[config.mk]
export PLATFORM = ihp-sg13g2
export DESIGN_NAME = hazard_scoreboard
export DESIGN_NICKNAME = d
export VERILOG_FILES = /design/src/rtl/hazard_scoreboard.sv
export SDC_FILE = /design/constraint.sdc
export NUM_CORES = 1
export LEC_CHECK = 0
export BUFFER_PORTS_ARGS = -buffer_cell sg13g2_buf_2
export CAP_MARGIN = 20
export CORE_ASPECT_RATIO = 0.8
export CORE_MARGIN = 24
export CORE_UTILIZATION = 56
export DETAILED_ROUTE_END_ITERATION = 7
export PLACE_DENSITY = 0.85
export REMOVE_ABC_BUFFERS = 1
export SLEW_MARGIN = 40
export SYNTH_ARGS = -nofsm -noshare
export SYNTH_HDL_FRONTEND = slang
export SYNTH_SLANG_ARGS = --single-unit
[constraint.sdc]
create_clock -name clk -period 4.25 [get_ports clk]
set_input_delay 0.425 -clock clk [delete_from_list [all_inputs] [get_ports clk]]
set_output_delay 0.425 -clock clk [all_outputs]
set_load 0.005 [all_outputs]
[src/rtl/hazard_scoreboard.sv]
// hazard_scoreboard
//   Register-hazard scoreboard for the issue stage. Every in-flight
//   destination register carries a latency countdown. Issue is stalled on
//   RAW (a source is not yet available) and WAW (the destination is still
//   pending) hazards.
//
// Optional feature macro: SCOREBOARD_FORWARD_EN
//   defined   : a source whose count is 1 is ready and reported on rs_fwd
//   undefined : a source is ready only at count 0, and rs_fwd is tied low
//
// Ports
//   clk          in   rising-edge clock
//   rst          in   asynchronous active-low reset; clears every entry
//   flush        in   synchronous clear of all pending entries
//   issue_valid  in   instruction presented for issue
//   issue_rd_we  in   instruction writes a destination register
//   issue_rd     in   destination register
//   issue_lat    in   cycles until writeback (0 -> 1, above MAX_LAT -> MAX_LAT)
//   rs_valid     in   per-port source-in-use flags
//   rs_addr      in   packed source addresses, port i at [i*AW +: AW]
//   stall        out  issue blocked this cycle (combinational)
//   issue_accept out  issue_valid && !stall && !flush
//   rs_fwd       out  per-port "take operand from bypass"
//   busy_vec     out  pending mask derived from registered counts
//   busy_count   out  population count of busy_vec
module hazard_scoreboard #(
    parameter int NUM_REGS   = 32,
    parameter int READ_PORTS = 2,
    parameter int MAX_LAT    = 4,
    parameter int AW         = $clog2(NUM_REGS),
    parameter int LW         = $clog2(MAX_LAT + 1)
) (
    input  logic                             clk,
    input  logic                             rst,
    input  logic                             flush,
    input  logic                             issue_valid,
    input  logic                             issue_rd_we,
    input  logic [AW-1:0]                    issue_rd,
    input  logic [LW-1:0]                    issue_lat,
    input  logic [READ_PORTS-1:0]            rs_valid,
    input  logic [READ_PORTS*AW-1:0]         rs_addr,
    output logic                             stall,
    output logic                             issue_accept,
    output logic [READ_PORTS-1:0]            rs_fwd,
    output logic [NUM_REGS-1:0]              busy_vec,
    output logic [$clog2(NUM_REGS+1)-1:0]    busy_count
);

    localparam int CW = $clog2(NUM_REGS + 1);

    logic [LW-1:0] count_q [NUM_REGS];
    logic [LW-1:0] count_d [NUM_REGS];
    logic [LW-1:0] lat_norm;
    logic          raw;
    logic          waw;
    logic [AW-1:0] src;
    logic [LW-1:0] src_cnt;

    // Latency normalisation: 0 behaves as 1, oversize saturates.
    always_comb begin
        if (issue_lat == '0) begin
            lat_norm = LW'(1);
        end else if (int'(issue_lat) > MAX_LAT) begin
            lat_norm = LW'(MAX_LAT);
        end else begin
            lat_norm = issue_lat;
        end
    end

    // Source readiness. count_q[0] is always 0, so x0 never stalls and
    // never forwards.
    always_comb begin
        raw     = 1'b0;
        rs_fwd  = '0;
        src     = '0;
        src_cnt = '0;
        for (int unsigned i = 0; i < READ_PORTS; i++) begin
            src     = rs_addr[i*AW +: AW];
            src_cnt = count_q[src];
`ifdef SCOREBOARD_FORWARD_EN
            // A result landing at the coming edge is on the bypass network.
            if (rs_valid[i] && (src != '0) && (src_cnt == LW'(1))) begin
                rs_fwd[i] = 1'b1;
            end
            if (rs_valid[i] && (src_cnt > LW'(1))) begin
                raw = 1'b1;
            end
`else
            if (rs_valid[i] && (src_cnt != '0)) begin
                raw = 1'b1;
            end
`endif
        end
    end

    assign waw          = issue_rd_we && (issue_rd != '0) && (count_q[issue_rd] != '0);
    assign stall        = issue_valid && (raw || waw);
    assign issue_accept = issue_valid && !stall && !flush;

    // Per-register update: flush, then allocation, then countdown.
    always_comb begin
        for (int unsigned r = 0; r < NUM_REGS; r++) begin
            count_d[r] = count_q[r];
            if (r == 0) begin
                count_d[r] = '0;
            end else if (flush) begin
                count_d[r] = '0;
            end else if (issue_accept && issue_rd_we && (issue_rd == AW'(r))) begin
                count_d[r] = lat_norm;
            end else if (count_q[r] != '0) begin
                count_d[r] = count_q[r] - LW'(1);
            end
        end
    end

    always_ff @(posedge clk or negedge rst) begin
        if (!rst) begin
            for (int unsigned r = 0; r < NUM_REGS; r++) begin
                count_q[r] <= '0;
            end
        end else begin
            for (int unsigned r = 0; r < NUM_REGS; r++) begin
                count_q[r] <= count_d[r];
            end
        end
    end

    always_comb begin
        busy_vec   = '0;
        busy_count = '0;
        for (int unsigned r = 0; r < NUM_REGS; r++) begin
            if (count_q[r] != '0) begin
                busy_vec[r] = 1'b1;
                busy_count  = busy_count + CW'(1);
            end
        end
    end

endmodule

==> impl_metrics.csv, run 1 <==
group,metric,value,unit
setup_path,worstReg2RegEnd,"count_q[43]$_DFFE_PN0P_",
pwr,p_seq_share,35.3,%
pwr,p_per_area,232,nW/um2
clock_network,clk-insertion-delay-late,0.31,ns
timing,finClkSkew,0.00688,ns
timing,final.setup.worst_slack,0.140,ns
finish,multiInputGateArea,8320,um2
timing,rsz0062_at_grt,"yes",
placed_design,portBuffers,62,
die,die_h,188,um
synth,synth_warnings,1,
drt,wl_per_cell,29.5,um
setup_path,critPathBufInv,5,
synth,post_synth.cell_area_avg,13.9,um2
synth,synth_flop_cell,"dfrbpq_1",
setup_path,cp-start-kind,"register",
clock_network,clock_sink_count,93,
die,die_w,223,um
min_path,holdPathStages,1,
status,violations,"fanout limit",
pwr,switching_share,31.6,%
timing,layout_min_cycle_time,4.11,ns
clock_network,root_buffer,"buf_8",
finish,instances_no_fill,1120,
setup_path,path_delay_family,"XOR/XNOR gates",
min_path,min_to,"count_q[45]$_DFFE_PN0P_",
finish,largest_register,"count_q",
timing,finalSetupViolCount,0,
clock_network,ctsLongestPathBuffers,2,
setup_path,reg2reg_depth,18,
pwr,clkPwrFrac,23.4,%
min_path,hold_start,"count_q[45]$_DFFE_PN0P_",
pwr,leakage,614,nW
finish,area_delta_synth_final,11.9,%
die,io_pins,67,
setup_path,critPathMaxFanout,4,
synth,yosysUniqueCellTypes,36,
pwr,ir_drop,0.00485,V
die,num_rows,36,
die,die_area,41900,um2
synth,synthCells,990,
finish,seqCellArea,4560,um2
drt,detail-route-antenna-nets,0,
timing,drv_slew,0,
grt,antenna_found_initial,0,
pwr,p_int,2.43,mW
synth,yosysSeqAreaShare,33.2,%
timing,finalHoldViolations,0,
clock_network,holdBufCountCts,0,
finish,drive_gt1_share,9.73,%
synth,syn_area,13700,um2
grt,grt_usage,10.3,%
setup_path,critPathCaptureType,"output port",
pwr,p_sw,1.12,mW
placed_design,numPlacedInstances,1062,
min_path,hold_path_class,"reg -> reg",
finish,post-route-util,64.6,%
drt,first_pass_iters,4,
finish,antenna_cells,0,
placed_design,pre_cts_slack,0.0637,ns
grt,grt_pass1_wl,50600,um
finish,fill_cells,1214,
die,start_util,57.7,%
clock_network,path_clk_slew,0.03,ns
finish,nNetsFinal,1144,
drt,viasPerCell,7.15,
grt,grt_pass1_vias,7655,
clock_network,cts_tree,"done",
setup_path,r2r_slack,0.90,ns
die,nWellTaps,0,
setup_path,regToRegStartpoint,"count_q[42]$_DFFE_PN0P_",
finish,layout_commonest_cell,"a21oi_1",
pwr,power_frac_comb,41.4,%
timing,slew_headroom,76.6,%
setup_path,worstPathArrival,3.68,ns
setup_path,cp_cell_sequence,"nor3_2 > xnor2_1 > buf_2 > xnor2_1 > xnor2_1 > buf_1 > xnor2_1 > a21o_1 > and2_1 > xor2_1 > xnor2_1 > buf_2 > xor2_1 > mux2_1 > o21ai_1 > nand4_1 > a22oi_1 > buf_2 > o21ai_1 > o21ai_1 > xor2_1 > buf_2",
setup_path,max_stage_delay,0.26,ns
die,core_area,23800,um2
setup_path,crit_path_top_delay_cell,"mux2_1",
finish,largest_register_ffs,93,
grt,grt_max_degree,17,
drt,via_count,8008,
clock_network,htreeDepth,4,
grt,grt_overflow,0,
clock_network,cts_buffers,17,
status,status,"finished with violations",
setup_path,crit_type,"reg -> out",
drt,drt_iter0_drc,618,
finish,reg_top3,"count_q: 93 flops",
finish,final_cell_mix,"114 x a21oi_1, 113 x buf_1, 96 x nor3_1, 95 x nor2_1, 93 x dfrbpq_1",
job,cap_violations,0,
timing,finalCritPeriodShare,96.7,%
drt,remaining_drc_errors,0,
setup_path,cp_common_cell,"xnor2_1",
placed_design,hpwlAfterDp,25400,um
timing,worst_pin_slew,0.587,ns
timing,fin_setup_tns,0,ns
drt,wl,33100,um
setup_path,required,3.83,ns
placed_design,gp_congestion,0.519,
timing,drv_fanout,1,
synth,synth_seq_cells,93,
timing,fmax,243,MHz
[how the worst max path moves through the flow]
stage                             from       endpoint  slack [ns]  cells past startpoint
2_1_floorplan  count_q[72]$_DFFE_PN0P_  busy_count[3]        0.26                     17
3_3_place_gp   count_q[78]$_DFFE_PN0P_  busy_count[3]        0.30                     19
3_5_place_dp   count_q[78]$_DFFE_PN0P_  busy_count[3]        0.06                     19
4_1_cts        count_q[90]$_DFFE_PN0P_  busy_count[3]       0.009                     18
5_1_grt        count_q[78]$_DFFE_PN0P_  busy_count[3]       -0.06                     23
6_report       count_q[75]$_DFFE_PN0P_  busy_count[3]        0.14                     22
[through the flow]
step | power, mW | hold WS (ns) | cell area (um2)
final | 3.56 | 0.281 | 15300
after global placement | 2.54 | 0.257 | 14300
after CTS | 3.43 | 0.275 | 15100
after detailed placement | 2.58 | 0.265 | 14300
after floorplan | 2.22 | 0.244 | 13100
after global routing | 3.73 | 0.285 | 15300
[worst reg2reg max path, stage delays in order (launching register included)]
cell and delay [ns]:
dfrbpq_1 0.19, or2_1 0.14, nor2_1 0.25, inv_1 0.13, buf_1 0.19, mux4_1 0.24
nor2_1 0.06, a21oi_1 0.06, mux2_1 0.15, nor2_1 0.08, a21oi_1 0.05, nand2_1 0.05
nand3_1 0.10, nor3_1 0.31, nand3_1 0.42, nor3_1 0.28, nor2b_1 0.23, nand2_1 0.09
a221oi_1 0.17
[Yosys cell counts, types with 19 or more instances]
cell type,n,area [um2]
a21oi_1,114,1030
nor3_1,98,889
nor2_1,97,704
dfrbpq_1,93,4560
nand2_1,91,660
o21ai_1,69,626
buf_1,65,472
xnor2_1,50,726
inv_1,35,191
nand3_1,29,263
xor2_1,28,406
a221oi_1,24,348
mux2_1,22,399
nor4_1,19,207
[metal layers]
layer / part of all wire (%) / up-vias / global-route usage (%) / wire length [um]
Metal1: - / 3839 / - / -
Metal2: 45 / 3724 / 23.5 / 15000
Metal3: 48 / 432 / 17.8 / 15800
Metal4: 6.6 / 13 / 0.196 / 2190
Metal5: 0.29 / - / 0 / 95
[what timing repair did]
item,4_1_cts,5_1_grt
endpoints found under the setup margin,3,3
pin swaps,3,16
gates resized for setup,1,4
setup buffers,5,33
[final cells by class]
class	instances	share of cell area, %
flip-flops and latches	93	29.7
multi-input cells	781	54.2
clock inverters	3	0.106
inverters	35	1.24
repair buffers	187	9.72
clock buffers	17	4.88
tie cells	4	0.189
[power groups by stage]
| stage | Sequential (mW) | Clock [mW] | Combinational, mW |
|---|---|---|---|
| 6_report | 1.25 | 0.831 | 1.47 |
| 3_5_place_dp | 1.26 | 0 | 1.31 |
| 3_3_place_gp | 1.26 | 0 | 1.28 |
| 2_1_floorplan | 1.26 | 0 | 0.963 |
| 5_1_grt | 1.26 | 0.874 | 1.60 |
| 4_1_cts | 1.25 | 0.838 | 1.34 |
[kinds of logic after synthesis]
logic type                Yosys count  share of synthesized area, %
other                               1                        0.0529
xor gates and xnor gates           78                          8.25
muxes                              41                          8.05
and+or+nand+nor                   433                          27.7
DFF                                93                          33.2
buffers and inverters             115                          6.28
AOI/OAI and AO/OA                 229                          16.4
No activity file was read; power rests on OpenSTA's default activity.
==> run 2, diff against run 1 <==
--- a/config.mk
+++ b/config.mk
@@ -7,5 +7,4 @@
 export LEC_CHECK = 0
 export BUFFER_PORTS_ARGS = -buffer_cell sg13g2_buf_2
-export CAP_MARGIN = 20
 export CORE_ASPECT_RATIO = 0.8
 export CORE_MARGIN = 24
==> constraint.sdc (replaced) <==
create_clock -name clk -period 4.25 [get_ports clk]
set_input_delay 0.2125 -clock clk [delete_from_list [all_inputs] [get_ports clk]]
set_output_delay 0.2125 -clock clk [all_outputs]
set_load 0.005 [all_outputs]
==> run 2 against run 1 <==
  * The run still ends with fanout limit unresolved
  * Clock skew about the same
  * Combinational power down 3%
  * Total power is 1.2% lower
  * Sequential share of layout area up 0.30 points
  * Sequential power about the same
  * Critical path type unchanged
  * Utilization shrank 0.66 points
==> impl_metrics.csv, run 2 (synthesis results as in run 1) <==
group,metric,value,unit
status,status,"finished with violations",
status,violations,"fanout limit",
drt,drt_iter0_drc,722,
grt,grt_pass1_wl,50900,um
die,die_w,223,um
finish,final_cell_mix,"114 x a21oi_1, 100 x buf_1, 97 x nor2_1, 96 x nor3_1, 93 x dfrbpq_1",
grt,grt_overflow,0,
grt,grt_max_degree,17,
setup_path,reg2reg_depth,17,
clock_network,cts_buffers,17,
setup_path,crit_type,"reg -> out",
finish,instances_no_fill,1101,
setup_path,critPathBufInv,4,
die,nWellTaps,0,
timing,finalHoldViolations,0,
setup_path,cp_cell_sequence,"nor3_2 > xnor2_1 > xnor2_1 > xnor2_1 > xnor2_1 > buf_1 > buf_2 > mux2_1 > and4_1 > nand2_1 > xnor2_1 > buf_2 > mux2_1 > or2_1 > or4_1 > nand4_1 > a22oi_1 > o21ai_1 > o21ai_1 > xor2_1 > buf_2",
min_path,holdPathStages,2,
finish,largest_register,"count_q",
die,core_area,23800,um2
die,io_pins,67,
clock_network,holdBufCountCts,0,
clock_network,htreeDepth,4,
timing,drv_slew,0,
job,cap_violations,0,
finish,antenna_cells,0,
setup_path,cp_common_cell,"xnor2_1",
timing,final.setup.worst_slack,0.255,ns
setup_path,max_stage_delay,0.23,ns
drt,wl_per_cell,29.7,um
drt,viasPerCell,7.26,
placed_design,hpwlAfterDp,25200,um
grt,grt_usage,10.2,%
clock_network,clock_sink_count,93,
placed_design,portBuffers,62,
die,num_rows,36,
timing,worst_pin_slew,0.600,ns
clock_network,path_clk_slew,0.03,ns
grt,antenna_found_initial,0,
drt,detail-route-antenna-nets,0,
drt,via_count,7995,
timing,slew_headroom,76.1,%
die,die_h,188,um
finish,fill_cells,1200,
setup_path,crit_path_top_delay_cell,"a22oi_1",
finish,nNetsFinal,1125,
die,die_area,41900,um2
setup_path,worstPathArrival,3.78,ns
min_path,hold_path_class,"in -> reg",
finish,reg_top3,"count_q: 93 flops",
clock_network,clk-insertion-delay-late,0.30,ns
timing,finalSetupViolCount,0,
setup_path,critPathCaptureType,"output port",
timing,fmax,250,MHz
setup_path,cp-start-kind,"register",
timing,finClkSkew,0.00722,ns
clock_network,root_buffer,"buf_8",
timing,drv_fanout,1,
timing,layout_min_cycle_time,4.00,ns
setup_path,path_delay_family,"simple AND/OR/NAND/NOR gates",
finish,layout_commonest_cell,"a21oi_1",
pwr,leakage,624,nW
drt,wl,32700,um
setup_path,required,4.04,ns
die,start_util,57.7,%
finish,area_delta_synth_final,10.7,%
placed_design,numPlacedInstances,1061,
finish,largest_register_ffs,93,
placed_design,gp_congestion,0.512,
grt,grt_pass1_vias,7687,
setup_path,path_depth,21,
pwr,ir_drop,0.00805,V
setup_path,critPathMaxFanout,8,
drt,first_pass_iters,5,
finish,drive_gt1_share,9.17,%
placed_design,pre_cts_slack,0.205,ns
pwr,p_per_area,231,nW/um2
timing,finalCritPeriodShare,94.0,%
clock_network,ctsLongestPathBuffers,2,
timing,fin_setup_tns,0,ns
clock_network,cts_tree,"done",
drt,remaining_drc_errors,0,
## run 2: final cells by class
type	count	area, um2	area share, %
tie	4	29.0	0.191
clock inverter	3	16.3	0.107
multi-input combinational	781	8310	54.7
inverter	35	191	1.25
clock buffer	17	749	4.93
sequential	93	4560	30.0
timing repair buffer	168	1340	8.84
## run 2: stage by stage
| stage | hold WS [ns] | utilization, % | power (mW) | cell area, um2 |
|---|---|---|---|---|
| floorplan | 0.244 | - | 2.22 | 13100 |
| global placement | 0.260 | 60.0 | 2.54 | 14300 |
| detailed placement | 0.260 | 60.0 | 2.57 | 14300 |
| CTS | 0.109 | 63.2 | 3.42 | 15000 |
| global route | 0.132 | 63.9 | 3.67 | 15200 |
| finish | 0.137 | 63.9 | 3.51 | 15200 |
## run 2: report_power, final
part / switching, mW / internal, mW
registers: 0.0216 / 1.23
clock network: 0.275 / 0.565
logic: 0.822 / 0.597
total: 1.12 / 2.40
## run 2: worst paths after layout
kind | start | end | slack [ns]
worst max-delay path | count_q[78]$_DFFE_PN0P_ | busy_count[3] | 0.25
worst min register to register | count_q[36]$_DFFE_PN0P_ | count_q[36]$_DFFE_PN0P_ | 0.27
worst min-delay path | flush | count_q[10]$_DFFE_PN0P_ | 0.14
min in group asynchronous | rst | count_q[36]$_DFFE_PN0P_ | 0.15
max in group asynchronous | rst | count_q[0]$_DFFE_PN0P_ | 2.95
worst max register to register | count_q[81]$_DFFE_PN0P_ | count_q[37]$_DFFE_PN0P_ | 0.82
## run 2: layer usage
metal   GRT usage [%]  part of all wire [%]  wire length (um)
Metal4          0.257                   6.5              2120
Metal3           17.2                    47             15500
Metal2           24.0                    46             15000
Metal5         0.0336                  0.44               145
## run 2: repair_timing
item	4_1_cts	5_1_grt
gates resized for setup	0	3
pin swaps	1	11
setup endpoints to repair	2	3
setup buffers	1	19
==> run 3, diff against run 2 <==
HOLD_SLACK_MARGIN = 0.02   (was unset)
RECOVER_POWER = 25   (was unset)
==> run 3 against run 2 <==
  * The flow still finishes with violations (fanout limit)
  * Flip-flop and latch count unchanged
  * Global-route usage unchanged
  * Sequential power about the same
  * Register-to-register slack about the same
  * Clock power about the same
  * Critical endpoint unchanged
  * Largest cell class unchanged
  * Largest power group unchanged
==> impl_metrics.csv, run 3 (synthesis results as in run 1) <==
group,metric,value,unit
status,violations,"fanout limit",
drt,wl_per_cell,29.7,um
finish,reg_top3,"count_q: 93 flops",
drt,detail-route-antenna-nets,0,
finish,largest_register_ffs,93,
timing,finalHoldViolations,0,
clock_network,cts_buffers,17,
drt,via_count,7995,
finish,instances_no_fill,1101,
grt,grt_usage,10.2,%
finish,nNetsFinal,1125,
placed_design,portBuffers,62,
pwr,p_sw,1.12,mW
grt,grt_pass1_vias,7687,
finish,post-route-util,63.9,%
timing,drv_fanout,1,
pwr,clkPwrFrac,23.9,%
pwr,leakage,623,nW
grt,grt_overflow,0,
timing,finalCritPeriodShare,94.0,%
placed_design,gp_congestion,0.512,
finish,largest_register,"count_q",
drt,remaining_drc_errors,0,
pwr,p_per_area,231,nW/um2
setup_path,worstPathArrival,3.78,ns
finish,layout_commonest_cell,"a21oi_1",
drt,wl_metal3,15500,um
timing,final.setup.worst_slack,0.255,ns
timing,worst_pin_slew,0.600,ns
die,die_h,188,um
clock_network,holdBufCountCts,0,
timing,finalSetupViolCount,0,
die,nWellTaps,0,
timing,slew_headroom,76.1,%
clock_network,clock_sink_count,93,
clock_network,ctsLongestPathBuffers,2,
timing,hold_slack,0.137,ns
timing,drv_slew,0,
finish,antenna_cells,0,
setup_path,regToRegStartpoint,"count_q[81]$_DFFE_PN0P_",
die,core_area,23800,um2
pwr,ir_drop,0.00805,V
setup_path,critPathCaptureType,"output port",
job,cap_violations,0,
setup_path,startpoint,"count_q[78]$_DFFE_PN0P_",
placed_design,pre_cts_slack,0.205,ns
pwr,p_int,2.40,mW
drt,metal4_length,2110,um
placed_design,hpwlAfterDp,25200,um
setup_path,cp-start-kind,"register",
status,status,"finished with violations",
die,num_rows,36,
clock_network,htreeDepth,4,
clock_network,path_clk_slew,0.03,ns
drt,first_pass_iters,5,
grt,antenna_found_initial,0,
pwr,switching_share,31.8,%
pwr,power_frac_comb,40.4,%
grt,grt_max_degree,17,
timing,layout_min_cycle_time,4.00,ns
min_path,hold_start,"flush",
setup_path,critPathMaxFanout,8,
grt,grt_pass1_wl,50900,um
die,die_area,41900,um2
finish,area_delta_synth_final,10.7,%
die,start_util,57.7,%
clock_network,clk-insertion-delay-late,0.30,ns
setup_path,crit_type,"reg -> out",
finish,drive_gt1_share,9.08,%
die,io_pins,67,
drt,drt_iter0_drc,722,
clock_network,root_buffer,"buf_8",
placed_design,numPlacedInstances,1061,
drt,viasPerCell,7.26,
setup_path,required,4.04,ns
min_path,hold_path_class,"in -> reg",
pwr,p_seq_share,35.7,%
finish,final_cell_mix,"114 x a21oi_1, 101 x buf_1, 97 x nor2_1, 96 x nor3_1, 93 x dfrbpq_1",
clock_network,cts_tree,"done",
drt,wl,32700,um
die,die_w,223,um
timing,fmax,250,MHz
drt,wl_metal2,15000,um
timing,finClkSkew,0.00722,ns
[run 3: cell type report]
type / count / area, um2
sequential: 93 / 4560
clock inverter: 3 / 16.3
inverter: 35 / 191
clock buffer: 17 / 749
fill: 1200 / 8580
multi-input combinational: 781 / 8310
timing repair buffer: 168 / 1340
tie: 4 / 29.0
[run 3: through the flow]
stage | power [mW] | instance area (um2) | TNS (ns)
after CTS | 3.42 | 15000 | 0
after detailed placement | 2.57 | 14300 | 0
after global routing | 3.67 | 15200 | -0.0544
after global placement | 2.54 | 14300 | 0
final | 3.51 | 15200 | 0
after floorplan | 2.22 | 13100 | 0
[run 3: per-layer routing]
layer	vias to the layer above	part of all wire, %	track usage, %
Metal1	3802	-	-
Metal2	3783	46	24.0
Metal3	396	47	17.2
Metal4	14	6.5	0.257
Metal5	-	0.33	0.0336
[run 3: what timing repair did]
item	4_1_cts	5_1_grt
pin swaps	1	11
endpoints found under the hold margin	0	0
endpoints found under the setup margin	2	3
gates resized for setup	0	3
setup buffers	1	19
[run 3: worst paths after layout]
check | to | slack (ns) | cells after the start
worst max-delay path | busy_count[3] | 0.25 | 21
worst min-delay path | count_q[10]$_DFFE_PN0P_ | 0.14 | 2
worst max register to register | count_q[37]$_DFFE_PN0P_ | 0.82 | 17
worst min register to register | count_q[36]$_DFFE_PN0P_ | 0.27 | 1
max in group asynchronous | count_q[0]$_DFFE_PN0P_ | 2.87 | 6
min in group asynchronous | count_q[36]$_DFFE_PN0P_ | 0.24 | 1
[run 3: power groups by stage]
| stage | clock, mW | combinational, mW | sequential (mW) |
|---|---|---|---|
| after floorplan | 0 | 0.963 | 1.26 |
| after global placement | 0 | 1.28 | 1.26 |
| after detailed placement | 0 | 1.31 | 1.26 |
| after CTS | 0.847 | 1.32 | 1.25 |
| after global routing | 0.881 | 1.54 | 1.26 |
| final | 0.841 | 1.42 | 1.25 |
[run 3: worst max-delay path, stage by stage, from the launching register on]
cell and delay, ns:
dfrbpq_1 0.21, nor3_2 0.20, xnor2_1 0.20, xnor2_1 0.13, xnor2_1 0.20, xnor2_1 0.14
buf_1 0.16, buf_2 0.18, mux2_1 0.14, and4_1 0.19, nand2_1 0.14, xnor2_1 0.13
buf_2 0.11, mux2_1 0.19, or2_1 0.14, or4_1 0.09, nand4_1 0.18, a22oi_1 0.23
o21ai_1 0.14, o21ai_1 0.13, xor2_1 0.13, buf_2 0.10
